==> config.mk <==
export PLATFORM = ihp-sg13g2
export DESIGN_NAME = erm_biu_flat
export DESIGN_NICKNAME = d
export VERILOG_FILES = /design/src/rtl/erm_biu_if.sv /design/src/rtl/erm_biu.sv /design/src/flat_wrapper.sv
export SDC_FILE = /design/constraint.sdc
export NUM_CORES = 1
export LEC_CHECK = 0
export BUFFER_PORTS_ARGS = -buffer_cell sg13g2_buf_2
export CELL_PAD_IN_SITES_DETAIL_PLACEMENT = 0
export CELL_PAD_IN_SITES_GLOBAL_PLACEMENT = 1
export CORE_ASPECT_RATIO = 1.5
export CORE_MARGIN = 35
export CORE_UTILIZATION = 46
export DETAILED_ROUTE_END_ITERATION = 10
export GPL_ROUTABILITY_DRIVEN = 0
export PLACE_DENSITY = 0.87
export SYNTH_ARGS = -nofsm -noshare
export SYNTH_HDL_FRONTEND = slang
export SYNTH_SLANG_ARGS = --single-unit
==> constraint.sdc <==
create_clock -name clk -period 1.8 [get_ports clk]
set_input_delay 0.09 -clock clk [delete_from_list [all_inputs] [get_ports clk]]
set_output_delay 0.09 -clock clk [all_outputs]
set_load 0.005 [all_outputs]
==> src/rtl/erm_biu_if.sv <==
// External memory/IO bus between the BIU (master) and the memory system (slave).
// Single outstanding transaction; request held until acknowledged, read data valid with ack.
interface erm_biu_if #(
  parameter int AW = 16,
  parameter int DW = 16
);
  logic          req;
  logic          ack;
  logic          we;
  logic          io;
  logic [AW-1:0] addr;
  logic [DW-1:0] wdata;
  logic [DW-1:0] rdata;

  modport master (
    output req, we, io, addr, wdata,
    input  ack, rdata
  );

  modport slave (
    input  req, we, io, addr, wdata,
    output ack, rdata
  );
endinterface

==> src/rtl/erm_biu.sv <==
// Bus interface unit: prefetch queue plus data/fetch arbitration on one external bus.
// Request issues one cycle after decision, held until ack; data beats fetch; prefetch stalls when queue is full.
module erm_biu #(
  parameter int            DW       = 16,
  parameter int            AW       = 16,
  parameter int            QDEPTH   = 4,
  parameter logic [AW-1:0] RESET_PC = '0
) (
  input  logic          clk,
  input  logic          init,
  erm_biu_if.master     mem,
  output logic          if_valid,
  output logic [DW-1:0] if_instr,
  input  logic          if_ready,
  input  logic          flush,
  input  logic [AW-1:0] flush_pc,
  input  logic          d_req,
  input  logic          d_we,
  input  logic          d_io,
  input  logic [AW-1:0] d_addr,
  input  logic [DW-1:0] d_wdata,
  output logic [DW-1:0] d_rdata,
  output logic          d_done
);
  localparam int            PW    = $clog2(QDEPTH);
  localparam int            CW    = PW + 1;
  localparam logic [CW-1:0] QFULL = CW'(QDEPTH);

  typedef enum logic [1:0] {IDLE, FETCH, DATA} state_t;

  state_t        state, state_nxt;
  logic          issue_fetch, issue_data, fetch_done, data_done;
  logic          push, pop;
  logic          mem_req, mem_we, mem_io;
  logic [AW-1:0] mem_addr, fetch_pc;
  logic [DW-1:0] mem_wdata;
  logic          discard;
  logic [DW-1:0] q_mem [QDEPTH];
  logic [PW-1:0] wr_ptr, rd_ptr;
  logic [CW-1:0] count;

  assign mem.req   = mem_req;
  assign mem.we    = mem_we;
  assign mem.io    = mem_io;
  assign mem.addr  = mem_addr;
  assign mem.wdata = mem_wdata;

  assign if_valid = (count != '0);
  assign if_instr = q_mem[rd_ptr];

  always_comb begin
    state_nxt   = state;
    issue_fetch = 1'b0;
    issue_data  = 1'b0;
    fetch_done  = 1'b0;
    data_done   = 1'b0;
    case (state)
      IDLE: begin
        // d_done high means the core has not yet dropped the request just served
        if (d_req && !d_done) begin
          state_nxt  = DATA;
          issue_data = 1'b1;
        end else if ((count < QFULL) && !flush) begin
          state_nxt   = FETCH;
          issue_fetch = 1'b1;
        end
      end
      FETCH: begin
        if (mem.ack) begin
          state_nxt  = IDLE;
          fetch_done = 1'b1;
        end
      end
      DATA: begin
        if (mem.ack) begin
          state_nxt = IDLE;
          data_done = 1'b1;
        end
      end
      default: state_nxt = IDLE;
    endcase
  end

  assign push = fetch_done && !discard && !flush;
  assign pop  = if_valid && if_ready && !flush;

  always_ff @(posedge clk or negedge init) begin
    if (!init) state <= IDLE;
    else       state <= state_nxt;
  end

  always_ff @(posedge clk or negedge init) begin
    if (!init) begin
      mem_req   <= 1'b0;
      mem_we    <= 1'b0;
      mem_io    <= 1'b0;
      mem_addr  <= '0;
      mem_wdata <= '0;
      d_rdata   <= '0;
      d_done    <= 1'b0;
      fetch_pc  <= RESET_PC;
      discard   <= 1'b0;
    end else begin
      mem_req <= (state_nxt != IDLE);
      d_done  <= data_done;
      if (issue_data) begin
        mem_we    <= d_we;
        mem_io    <= d_io;
        mem_addr  <= d_addr;
        mem_wdata <= d_wdata;
      end else if (issue_fetch) begin
        mem_we   <= 1'b0;
        mem_io   <= 1'b0;
        mem_addr <= fetch_pc;
      end
      if (data_done && !mem_we) d_rdata <= mem.rdata;
      // A fetch still in flight at flush time completes on the bus but its data is stale
      if (flush) begin
        fetch_pc <= flush_pc;
        discard  <= (state == FETCH) && !mem.ack;
      end else if (fetch_done) begin
        discard <= 1'b0;
        if (!discard) fetch_pc <= fetch_pc + AW'(1);
      end
    end
  end

  always_ff @(posedge clk or negedge init) begin
    if (!init) begin
      wr_ptr <= '0;
      rd_ptr <= '0;
      count  <= '0;
      for (int i = 0; i < QDEPTH; i++) q_mem[i] <= '0;
    end else if (flush) begin
      wr_ptr <= '0;
      rd_ptr <= '0;
      count  <= '0;
    end else begin
      if (push) begin
        q_mem[wr_ptr] <= mem.rdata;
        wr_ptr        <= wr_ptr + PW'(1);
      end
      if (pop) rd_ptr <= rd_ptr + PW'(1);
      if (push && !pop)      count <= count + CW'(1);
      else if (pop && !push) count <= count - CW'(1);
    end
  end
endmodule
==> src/flat_wrapper.sv <==
// flat-port wrapper written by rule: the top's interface ports become plain ports
module erm_biu_flat 
#(
  parameter int            DW       = 16,
  parameter int            AW       = 16,
  parameter int            QDEPTH   = 4,
  parameter logic [AW-1:0] RESET_PC = '0
)
  (clk, init, if_valid, if_instr, if_ready, flush, flush_pc, d_req, d_we, d_io, d_addr, d_wdata, d_rdata, d_done, mem_req, mem_we, mem_io, mem_addr, mem_wdata, mem_ack, mem_rdata);
  erm_biu_if #(.AW(AW), .DW(DW)) mem_i ();
  input  logic clk;
  input  logic init;
  output logic if_valid;
  output logic [DW-1:0] if_instr;
  input  logic if_ready;
  input  logic flush;
  input  logic [AW-1:0] flush_pc;
  input  logic d_req;
  input  logic d_we;
  input  logic d_io;
  input  logic [AW-1:0] d_addr;
  input  logic [DW-1:0] d_wdata;
  output logic [DW-1:0] d_rdata;
  output logic d_done;
  output wire logic [$bits(mem_i.req)-1:0] mem_req;
  output wire logic [$bits(mem_i.we)-1:0] mem_we;
  output wire logic [$bits(mem_i.io)-1:0] mem_io;
  output wire logic [$bits(mem_i.addr)-1:0] mem_addr;
  output wire logic [$bits(mem_i.wdata)-1:0] mem_wdata;
  input wire logic [$bits(mem_i.ack)-1:0] mem_ack;
  input wire logic [$bits(mem_i.rdata)-1:0] mem_rdata;
  assign mem_req = mem_i.req;
  assign mem_we = mem_i.we;
  assign mem_io = mem_i.io;
  assign mem_addr = mem_i.addr;
  assign mem_wdata = mem_i.wdata;
  assign mem_i.ack = mem_ack;
  assign mem_i.rdata = mem_rdata;
  erm_biu #(.DW(DW), .AW(AW), .QDEPTH(QDEPTH), .RESET_PC(RESET_PC)) u_core (.clk(clk), .init(init), .mem(mem_i), .if_valid(if_valid), .if_instr(if_instr), .if_ready(if_ready), .flush(flush), .flush_pc(flush_pc), .d_req(d_req), .d_we(d_we), .d_io(d_io), .d_addr(d_addr), .d_wdata(d_wdata), .d_rdata(d_rdata), .d_done(d_done));
endmodule
-- Yosys cells after proc, flatten, opt, wreduce, memory -nomap -nowiden
Cells that the tools add are included.
- $add $sub $neg: 5
- multipliers: 0
- div/mod/pow operators: 0
- magnitude comparators: 4
- equal/unequal tests: 3
- shift-type cells: 0
- muxes and demuxes: 35
- bitwise logic cells: 3
- reduce and logical (&&, ||, !) cells: 29
- operators by type and width (operator ; number):
    $mux 16 ; 8
    $bwmux 64 ; 1
    $bmux 16 s2 ; 1
    $demux 16 s2 ; 1
    $add 16x1->16 const B ; 1
    $mux 2 ; 7
    $mux 1 ; 13
    $logic_and 1x1->1 ; 11
    $reduce_bool 2->1 ; 5
    $mux 3 ; 3
    $logic_not 1->1 ; 7
    $ge 3x3->1 const B ; 2
    $not 2->3 ; 2
    $reduce_bool 3->1 ; 2
    $add 2x1->2 const B ; 2
    $pmux 2 s2 ; 1
    $reduce_and 2->1 ; 2
    $add 3x1->3 const B ; 1
    $lt 3x1->1 const B ; 1
    $lt 3x3->1 const B ; 1
    $sub 3x1->3 const B ; 1
    $eq 2x1->1 const B ; 1
    $eq 2x2->1 const B ; 1
    $logic_not 2->1 ; 1
    other kinds (3) ; 3
- register bits after elaboration: 142
- bits in latches: 0
- bits in writable memories: 0
- bits in read-only memories: 0
- bits of input ports: 72
- output and inout port bits: 69
- logic and storage cells: 96
- memories kept: 0

-- Logic depth before layout (Yosys ltp)
Gate-level depths: netlist of run 1.
- depth after elaboration: 9
- mapped depth: 9
- mapped depth without buffers: 5

-- Worst setup path after synthesis of run 1
No wires, ideal clock.
- kind: reg2reg
- from: register u_core.state[1]
- to: register u_core.q_mem[54] (netlist bit)
- library setup time: 122 ps
- arrival: 1112 ps
- required time: 1678 ps
- path slack: 567 ps
- stages on the path, launching flop included: 10
- buffers on the path: 4
- period minus slack after synthesis: 1233 ps
- cell sequence: dfrbpq_1 > nand2b_2 > buf_8 > or2_2 > buf_8 > nor3_2 > nor2b_2 > buf_8 > buf_16 > mux2_1
- cells in the longest elaborated chain, start to end: 5
- ends and longest elaborated chain (what ; RTL line ; RTL):
    start, declared ; erm_biu.sv:31 ; state_t state, state_nxt;
    start signal, assigned ; erm_biu.sv:89 ; else state <= state_nxt;
    $eq 2x1->1 ; erm_biu.sv:57 ; case (state)
    $mux 1 ; erm_biu.sv:57 ;
    $logic_and 1x1->1 (2 in series) ; erm_biu.sv:84 ; assign push = fetch_done && !discard && !flush;
    $reduce_and 2->1 (no line) ; -- ;
    end signal, assigned by index ; erm_biu.sv:140 ; q_mem[wr_ptr] <= mem.rdata;
    end, declared ; erm_biu.sv:38 ; logic [DW-1:0] q_mem [QDEPTH];
Every way passes these cells.
A chain may end at the register's enable or synchronous reset.

-- Worst setup path after layout of run 1
- from: register u_core.state[1]
- to: register u_core.q_mem[53] (netlist bit)
Same word-level chain as after synthesis.

==> metrics.txt, run 1 <==
status finished, violations left; violated checks max-fanout violations; mapped cell area 11600 µm²; pin slew with the least headroom to its limit 0.303 ns; fin crit share 82.5%; io pins 141; first-pass GRT wire length 38.5 mm; Post-Route Utilization 63.8%; skew final 0.00690 ns; Total Wirelength 25.9 mm; f_max 673 MHz; maximum clock path buffer count 3; worst-case vdd ir drop 0.00730 V; total number of vias 4667; Routed Metal3 length 10.9 mm; die area 52800 µm²; total core area 24400 µm²; hold_ws 0.0494 ns; kind of critical path flop to flop; origin of the critical flop-to-flop path u_core.state[1]; setup repair after global routing missed its margin no; crit-path cells nand2b_2, or2_2, nor3_2, nor2b_2, buf_1, mux2_2; Hold Crit Endpoint u_core.count[0]; Max-Cap Viols 0; CTS tree done; TAP cells 0; critical path's slowest cell buf_1; Gate power share 18.2%; clock period minus final worst setup slack 1.49 ns; R2R Setup Slk 0.31 ns; GRT Resource Usage Total 6.54%; Synth-to-Final Area Change 34.3%; leading post-synthesis cells by cell area dfrbpq_1 (60%), mux2_1 (14%), mux4_1 (5.3%); antenna cells 0; Yosys top cell area share 60.0%; Die X 200 µm; postcts setup bufs 0; worst skew pair latency 0.36 ns; relative slew slack 87.9%; Net Sw Frac 19.9%; Critical Path Start Type flop; crit path DAT 1.73 ns; GRT overflow 0; H-tree levels 5; Worst Hold Class input pin to flop; leakage 703 nW; most area-hungry cell type in the Yosys netlist dfrbpq_1; cts bufs inserted 49; hpwl dp 19.4 mm; endpoints failing hold 0; FF-to-FF path depth 6; Multi-input gate area 4150 µm²; hold path cells 4; xor-xnor portion of the synthesized cell area 2.75%; Metal4 Wirelength 354 µm; area occupied by registers 6960 µm²; CTS clk-pin slew, worst paths 0.03 ns; Filler Cells Inserted 1078; unique cell type count in the Yosys netlist 34; Gate Count Post-Synth 483; Pwr Density 751 nW/µm²; ys flop type dfrbpq_1; pin count of the biggest net entering global routing 17; Critical Path RT 2.04 ns; initial antenna violation count 0; P_sw 2.32 mW; commonest cells after routing, fill and taps aside buf_2 (146), dfrbpq_1 (142), mux2_1 (92); wl on Metal2 14.7 mm; Clock power frac 32.4%; detailed-route DRC error count 0; share of cells above drive strength 1 26.8%; Worst R2R End u_core.q_mem[53]; First-pass DRT Iterations 4; Std-Cell Rows 50; post-synthesis mux area share 20.7%; simple-gate share of the synthesized area 10.3%; DRT iter0 DRCs 202; vias in the first global route 5097; vias per cell 5.96; Starting Density 47.5%; YS warnings 1; Tot Pwr 11.7 mW; IO buf count 140; TNS Setup 0 ns; Root Buffer buf_8; pins over their fanout limit 1; cell internal pwr 9.37 mW; Compound-Gate Fraction of Synth Area 2.00%; average wire per standard cell 33.1 µm; Clock Sink Count 142; min-delay src if_ready; FF+latch count, synth 142; nets 843; Setup crit start u_core.state[1]; Synth Area per Inst 24.0 µm²; combinational family with the most area after synthesis multiplexers; Die Ht 264 µm; max-slew violation count 0; Worst Path Max Fanout 8; crit-path max cell delay 0.27 ns; net count after synthesis 555; CP endpoint kind flop; final setup fails 0; antenna-violating nets left 0; commonest non-fill, non-tap cell in the layout buf_2; register area share after synthesis 60.0%; Flop pwr share 49.4%
-- worst max path at each step --
stage                     depth (start not counted)               end  slack [ns]
after global placement                            6  u_core.q_mem[53]        0.36
after CTS                                         6  u_core.q_mem[53]        0.28
after global routing                              6  u_core.q_mem[53]        0.20
after detailed placement                          6  u_core.q_mem[53]        0.30
after floorplan                                   9  u_core.q_mem[54]        0.57
final                                             6  u_core.q_mem[53]        0.31
-- power by group through the flow --
stage	logic (mW)	registers, mW	clock network [mW]
2_1_floorplan	1.11	5.73	0
3_5_place_dp	2.09	5.80	0
5_1_grt	2.36	5.85	3.96
4_1_cts	2.19	5.78	3.81
3_3_place_gp	2.04	5.77	0
6_report	2.13	5.78	3.79
-- metrics by stage --
stage | setup WS [ns] | instance area (µm²) | std cells
final | 0.315 | 15600 | 783
after global routing | 0.195 | 15600 | 783
after CTS | 0.284 | 15600 | 783
after detailed placement | 0.304 | 12900 | 651
after global placement | 0.361 | 12900 | 651
after floorplan | 0.567 | 11600 | 483
-- area by class of cell --
type,count,share of cell area (%)
sequential,142,44.7
multi-input combinational,301,26.6
timing repair buffer,267,18.2
clock buffer,49,9.66
clock inverter,14,0.490
inverter,10,0.350
-- Yosys cell counts, types with 3 or more instances --
cell and n:
mux2_1 92, mux2_2 6, dfrbpq_1 142, a21oi_1 4, a22oi_1 3, nor2_1 61, buf_2 9, nand2b_1 6
nand4_1 7, buf_4 4, buf_8 6, o21ai_1 18, xnor2_1 10, nand3_1 4, nor3_1 21, buf_1 9
xor2_1 12, mux4_1 16, nand2_1 24, inv_1 10
-- cells by family after synthesis --
logic type                count (synthesis)
DFF                                     142
and+or+nand+nor                         140
xor gates and xnor gates                 22
muxes                                   114
buffers and inverters                    40
AOI/OAI and AO/OA                        25
-- flip-flops by register name, indices dropped and copies added (netlist names) --
signal            cells
u_core.q_mem         64
u_core.d_rdata       16
u_core.fetch_pc      16
u_core.mem.addr      16
u_core.mem.wdata     16
u_core.count          3
u_core.rd_ptr         2
u_core.state          2
u_core.wr_ptr         2
u_core.d_done         1
u_core.discard        1
u_core.mem.io         1
u_core.mem.req        1
u_core.mem.we         1
-- what timing repair did --
| item | CTS | global route |
|---|---|---|
| hold buffers | 69 | 0 |
| endpoints found under the hold margin | 136 | 0 |
| gates resized for setup | 0 | 0 |
-- critical path: cells and delay by family, from the launching register on --
kind / cells / cell delay [ns]
buffers and inverters: 1 / 0.27
DFF: 1 / 0.20
muxes: 1 / 0.23
and+or+nand+nor: 4 / 0.67
-- metal layers --
metal | global-route usage [%] | share of wire (%)
Metal2 | 17.2 | 57
Metal3 | 9.71 | 42
Metal4 | 0.0666 | 1.4
Metal5 | 0 | 0
(Power assumes the default switching activity.)
==> run 2, diff against run 1 <==
Settings changed: ABC_AREA set to 1, CORE_UTILIZATION 46 to 44.
Clock period 1.8 ns to 1.44 ns, I/O delays scaled along.
==> run 2 against run 1 <==
  * The flow finishes with violations (max-fanout violations, negative setup slack)
  * Routed wire length up 17%
  * Utilization is 0.41 points lower
  * Area after synthesis down 0.34%
  * Synthesized cell count increased by 39%
  * Highest routed layer is now Metal5
  * Die area up 2.9%
  * Maximum frequency increased by 1.7%
  * Sequential cell count is the same
  * Sequential share of layout area is 1.5 points lower
  * Cell area rose by 3.6%
  * Sequential power grew 26%
  * Combinational power rose by 38%
  * Non-clock buffer count grew 59
==> metrics.txt, run 2 <==
status finished, violations left; violated checks max-fanout violations, negative setup slack; CP endpoint kind flop; vias per cell 6.01; TAP cells 0; f_max 685 MHz; Starting Density 45.4%; unique cell type count in the Yosys netlist 27; io pins 141; Yosys top cell area share 60.2%; Post-synth top cells nand2_1 (147), dfrbpq_1 (142), o21ai_1 (94); post-synthesis mux area share 2.51%; register area share after synthesis 60.2%; fin cells 1022; H-tree levels 5; leading post-synthesis cells by cell area dfrbpq_1 (60%), nand2_1 (9.2%), o21ai_1 (7.4%); max-slew violation count 0; pins over their fanout limit 1; Setup crit start u_core.fetch_pc[1]; Max-Cap Viols 0; hpwl dp 22.2 mm; CTS tree done; simple-gate share of the synthesized area 15.5%; Worst Hold Class input pin to flop; Critical Path RT 1.69 ns; DRT iter0 DRCs 336; nets 1082; clock period minus final worst setup slack 1.46 ns; YS warnings 1; Post-Route Utilization 63.4%; Pwr Density 928 nW/µm²; cts bufs inserted 49; Gate Count Post-Synth 672; Inst Count DP 854; share of cells above drive strength 1 22.9%; pin slew with the least headroom to its limit 0.407 ns; GRT overflow 0; commonest non-fill, non-tap cell in the layout buf_2; Total Wirelength 30.4 mm; most area-hungry cell type in the Yosys netlist dfrbpq_1; post-route setup slack -0.0205 ns; GRT Resource Usage Total 7.23%; origin of the critical flop-to-flop path u_core.fetch_pc[1]; Die X 202 µm; worst skew pair latency 0.37 ns; ys flop type dfrbpq_1; Worst Path Max Fanout 3; crit-path cells nand2_2, nor3_2, nand4_1, nor3_2, nand4_1, nor3_2, nand2_2, nand2_2, nand3_1, nand2_1; fin crit share 101%; die area 54300 µm²; antenna-violating nets left 0; hold path cells 3; crit path DAT 1.71 ns; net count after synthesis 744; worst-case vdd ir drop 0.0338 V; max reg flops 64; Synth-to-Final Area Change 39.6%; skew final 0.0105 ns; total core area 25400 µm²; count leader, synth nand2_1; maximum clock path buffer count 3; total number of vias 6139; FF-to-FF path depth 10; min-delay src flush; critical path's slowest cell dfrbpq_2; CTS clk-pin slew, worst paths 0.03 ns; relative slew slack 83.8%; Root Buffer buf_8; Largest Register u_core.q_mem; commonest cells after routing, fill and taps aside buf_2 (153), nand2_1 (143), dfrbpq_1 (137); hold_ws 0.0208 ns; initial antenna violation count 0; final setup fails 2; Clock Sink Count 142; pin count of the biggest net entering global routing 17; leakage 717 nW; crit-path max cell delay 0.20 ns; vias in the first global route 6073; Synth Area per Inst 17.2 µm²; Compound-Gate Fraction of Synth Area 14.6%; IO buf count 140; kind of critical path flop to flop; Critical Path Start Type flop; first-pass GRT wire length 45.0 mm; First-pass DRT Iterations 4; FF+latch count, synth 142; detailed-route DRC error count 0; average wire per standard cell 29.7 µm; endpoints failing hold 0; xor-xnor portion of the synthesized cell area 0.879%; Std-Cell Rows 51; Die Ht 268 µm; setup repair after global routing missed its margin yes; mapped cell area 11600 µm²; Filler Cells Inserted 1244; antenna cells 0; combinational family with the most area after synthesis simple AND/OR/NAND/NOR gates
[run 2: changes by cell type in the layout (fill, tap and decap cells not counted), sizes merged, moves of 18 or more]
| cell | before | now |
|---|---|---|
| a21oi | 4 | 42 |
| a22oi | 3 | 21 |
| buf | 247 | 306 |
| inv | 24 | 80 |
| mux2 | 98 | 16 |
| nand2 | 25 | 149 |
| nor2 | 62 | 39 |
| o21ai | 18 | 94 |
[run 2: area by class of cell]
cell class	count	area [µm²]	area share (%)
sequential	142	6970	43.2
multi-input combinational	425	3900	24.2
timing repair buffer	326	3310	20.5
clock buffer	49	1500	9.33
inverter	66	374	2.32
clock inverter	14	76.2	0.473
[run 2: kinds of logic after synthesis]
logic type,after synthesis
compound gates,173
xor+xnor,7
buf+inv,105
flops,142
mux,16
simple gates,229
[run 2: worst paths after layout]
check	to	slack (ns)
worst max register to register	u_core.fetch_pc[15]	-0.02
worst max-delay path	u_core.fetch_pc[15]	-0.02
worst min-delay path	u_core.discard	0.02
min in group asynchronous	u_core.d_rdata[13]	0.34
max in group asynchronous	u_core.q_mem[2]	0.53
worst min register to register	u_core.d_rdata[14]	0.29
[run 2: worst max-delay path, delay by kind of cell, from the launching register on]
kind             cells  cell delay (ns)
DFF                  1             0.20
and+or+nand+nor     10             1.14
[run 2: where the power goes]
part	internal, mW	total [mW]	switching (mW)
logic	1.40	2.94	1.55
registers	6.86	7.26	0.403
clock network	3.32	4.75	1.43
total	11.6	15.0	3.38
[run 2: stage by stage]
stage               TNS, ns  instance area (µm²)  power [mW]  worst slack [ns]
detailed placement  -0.0495                13100        9.93           -0.0495
finish              -0.0328                16100        15.0           -0.0205
CTS                       0                15900        14.9            0.0232
global placement          0                13100        9.81            0.0770
global route         -0.453                16100        15.6            -0.137
floorplan                 0                11600        8.46             0.210
[run 2: routing by layer]
metal	wire length (µm)	global-route usage, %	share of wire [%]	up-vias
Metal2	15800	18.1	52	2902
Metal4	1020	0.0953	3.4	2
Metal3	13500	11.4	45	183
Metal5	9	0	0.030	-
Metal1	-	-	-	3052
[run 2: timing repair]
item | CTS | global route
endpoints found under the setup margin | 9 | 57
endpoints found under the hold margin | 130 | 1
resized for setup | 5 | 18
pin swaps | 2 | 14
setup buffers | 11 | 27
hold buffers | 68 | 1
==> run 3, diff against run 2 <==
Settings changed: CELL_PAD_IN_SITES_GLOBAL_PLACEMENT 1 to 2, CORE_UTILIZATION 44 to 36, PLACE_DENSITY 0.87 to not set, PLACE_DENSITY_LB_ADDON set to 0.1.
==> run 3 against run 2 <==
  * The run ends with max-fanout violations unresolved
  * Power shrank 1.2%
  * Routed wire length shrank 1.5%
  * Via count shrank 5.1%
  * Sequential cell count is the same
  * Sequential power is essentially flat
  * Maximum frequency grew 9.7%
  * Non-clock buffer count shrank 21
  * Die area grew 15%
  * Critical path type is now flop to output port
  * Highest routed layer is now Metal4
==> metrics.txt, run 3 (synthesis results as in run 2) <==
H-tree levels 5; clock period minus final worst setup slack 1.33 ns; relative slew slack 84.5%; fin cells 1001; status finished, violations left; Pwr Density 926 nW/µm²; post-place setup slack 0.000780 ns; worst-case vdd ir drop 0.0117 V; post-route setup slack 0.109 ns; Tot Pwr 14.8 mW; initial antenna violation count 0; DRT iter0 DRCs 225; First-pass DRT Iterations 4; Post-Route Utilization 50.8%; nets 1061; TAP cells 0; Largest Register u_core.q_mem; violated checks max-fanout violations; kind of critical path flop to output port; antenna cells 0; final instance area 16000 µm²; R2R Setup Slk 0.13 ns; pins over their fanout limit 1; antenna-violating nets left 0; maximum clock path buffer count 3; final setup fails 0; CTS tree done; Filler Cells Inserted 1821; f_max 751 MHz; Starting Density 36.7%; endpoints failing hold 0; Critical Path Start Type flop; commonest non-fill, non-tap cell in the layout buf_2; Crit path top cell by count buf_1; detailed-route DRC error count 0; pin slew with the least headroom to its limit 0.390 ns; skew final 0.00421 ns; area occupied by registers 6960 µm²; Inst Count DP 863; FF-to-FF path depth 10; Total Wirelength 29.9 mm; Die Ht 289 µm; GRT Resource Usage Total 6.29%; io pins 141; CP endpoint kind output port; worst skew pair latency 0.37 ns; pin count of the biggest net entering global routing 17; Die X 216 µm; Clock Sink Count 142; GRT overflow 0; IO buf count 140; Critical Path RT 1.37 ns; commonest cells after routing, fill and taps aside buf_2 (158), nand2_1 (143), dfrbpq_1 (139); setup repair after global routing missed its margin yes; Multi-input gate area 3900 µm²; total core area 31400 µm²; Std-Cell Rows 57; Worst R2R End u_core.fetch_pc[15]; Worst Hold Class input pin to asynchronous set/reset pin; crit path DAT 1.26 ns; first-pass GRT wire length 44.5 mm; fin crit share 92.5%; vias per cell 5.82; die area 62600 µm²; Synth-to-Final Area Change 38.2%; Worst Path Max Fanout 8; Cell Area, Placed 13200 µm²; hold_ws 0.132 ns; critical path's slowest cell dfrbpq_2; cts bufs inserted 49; crit-path max cell delay 0.25 ns; crit-path cells buf_1, buf_1, a21oi_1, a22oi_1, buf_2; share of cells above drive strength 1 23.1%; Max-Cap Viols 0; hpwl dp 23.1 mm; vias in the first global route 6104; TNS Setup 0 ns; leakage 1080 nW; origin of the critical flop-to-flop path u_core.fetch_pc[1]; average wire per standard cell 29.9 µm; Root Buffer buf_8; max-slew violation count 0; CTS clk-pin slew, worst paths 0.03 ns; max reg flops 64; total number of vias 5825
[run 3: cell types whose count changed in the layout (fill, tap and decap cells not counted), sizes merged]
cell and change:
buf -22, dlygate4sd3 +1
[run 3: how the worst max path moves through the flow]
stage                  startpoint  cells after the start                   to
3_5_place_dp      u_core.count[2]                     12      u_core.count[2]
6_report         u_core.rd_ptr[0]                      5          if_instr[5]
3_3_place_gp      u_core.count[2]                     12      u_core.count[2]
5_1_grt          u_core.rd_ptr[1]                      5          if_instr[7]
4_1_cts          u_core.rd_ptr[0]                      5          if_instr[8]
2_1_floorplan  u_core.fetch_pc[0]                     10  u_core.fetch_pc[15]
[run 3: routing by layer]
| metal | wire length (µm) | part of all wire, % | GRT usage (%) |
|---|---|---|---|
| Metal2 | 16600 | 55 | 16.2 |
| Metal5 | 0 | 0 | 0 |
| Metal3 | 12700 | 42 | 9.62 |
| Metal4 | 628 | 2.1 | 0.0410 |
[run 3: final cells by class]
class	count	share of cell area (%)
Multi-Input combinational cell	425	24.4
Timing Repair Buffer	305	19.8
Clock buffer	49	9.42
Sequential cell	142	43.6
Inverter	66	2.31
Clock inverter	14	0.477
[run 3: worst max-delay path: cells and delay by family, from the launching register on]
kind            cells  cell delay (ns)
compound gates      2             0.20
flops               1             0.25
buf+inv             3             0.44
[run 3: what timing repair did]
action,4_1_cts,5_1_grt
resized for setup,5,18
hold buffers,69,1
pin swaps,0,6
endpoints found under the hold margin,134,1
setup buffers,0,5
setup endpoints to repair,15,72
[run 3: power breakdown]
part / switching (mW) / total [mW] / internal [mW]
clock: 1.44 / 4.76 / 3.32
sequential: 0.375 / 7.23 / 6.85
combinational: 1.45 / 2.79 / 1.34
total: 3.26 / 14.8 / 11.5
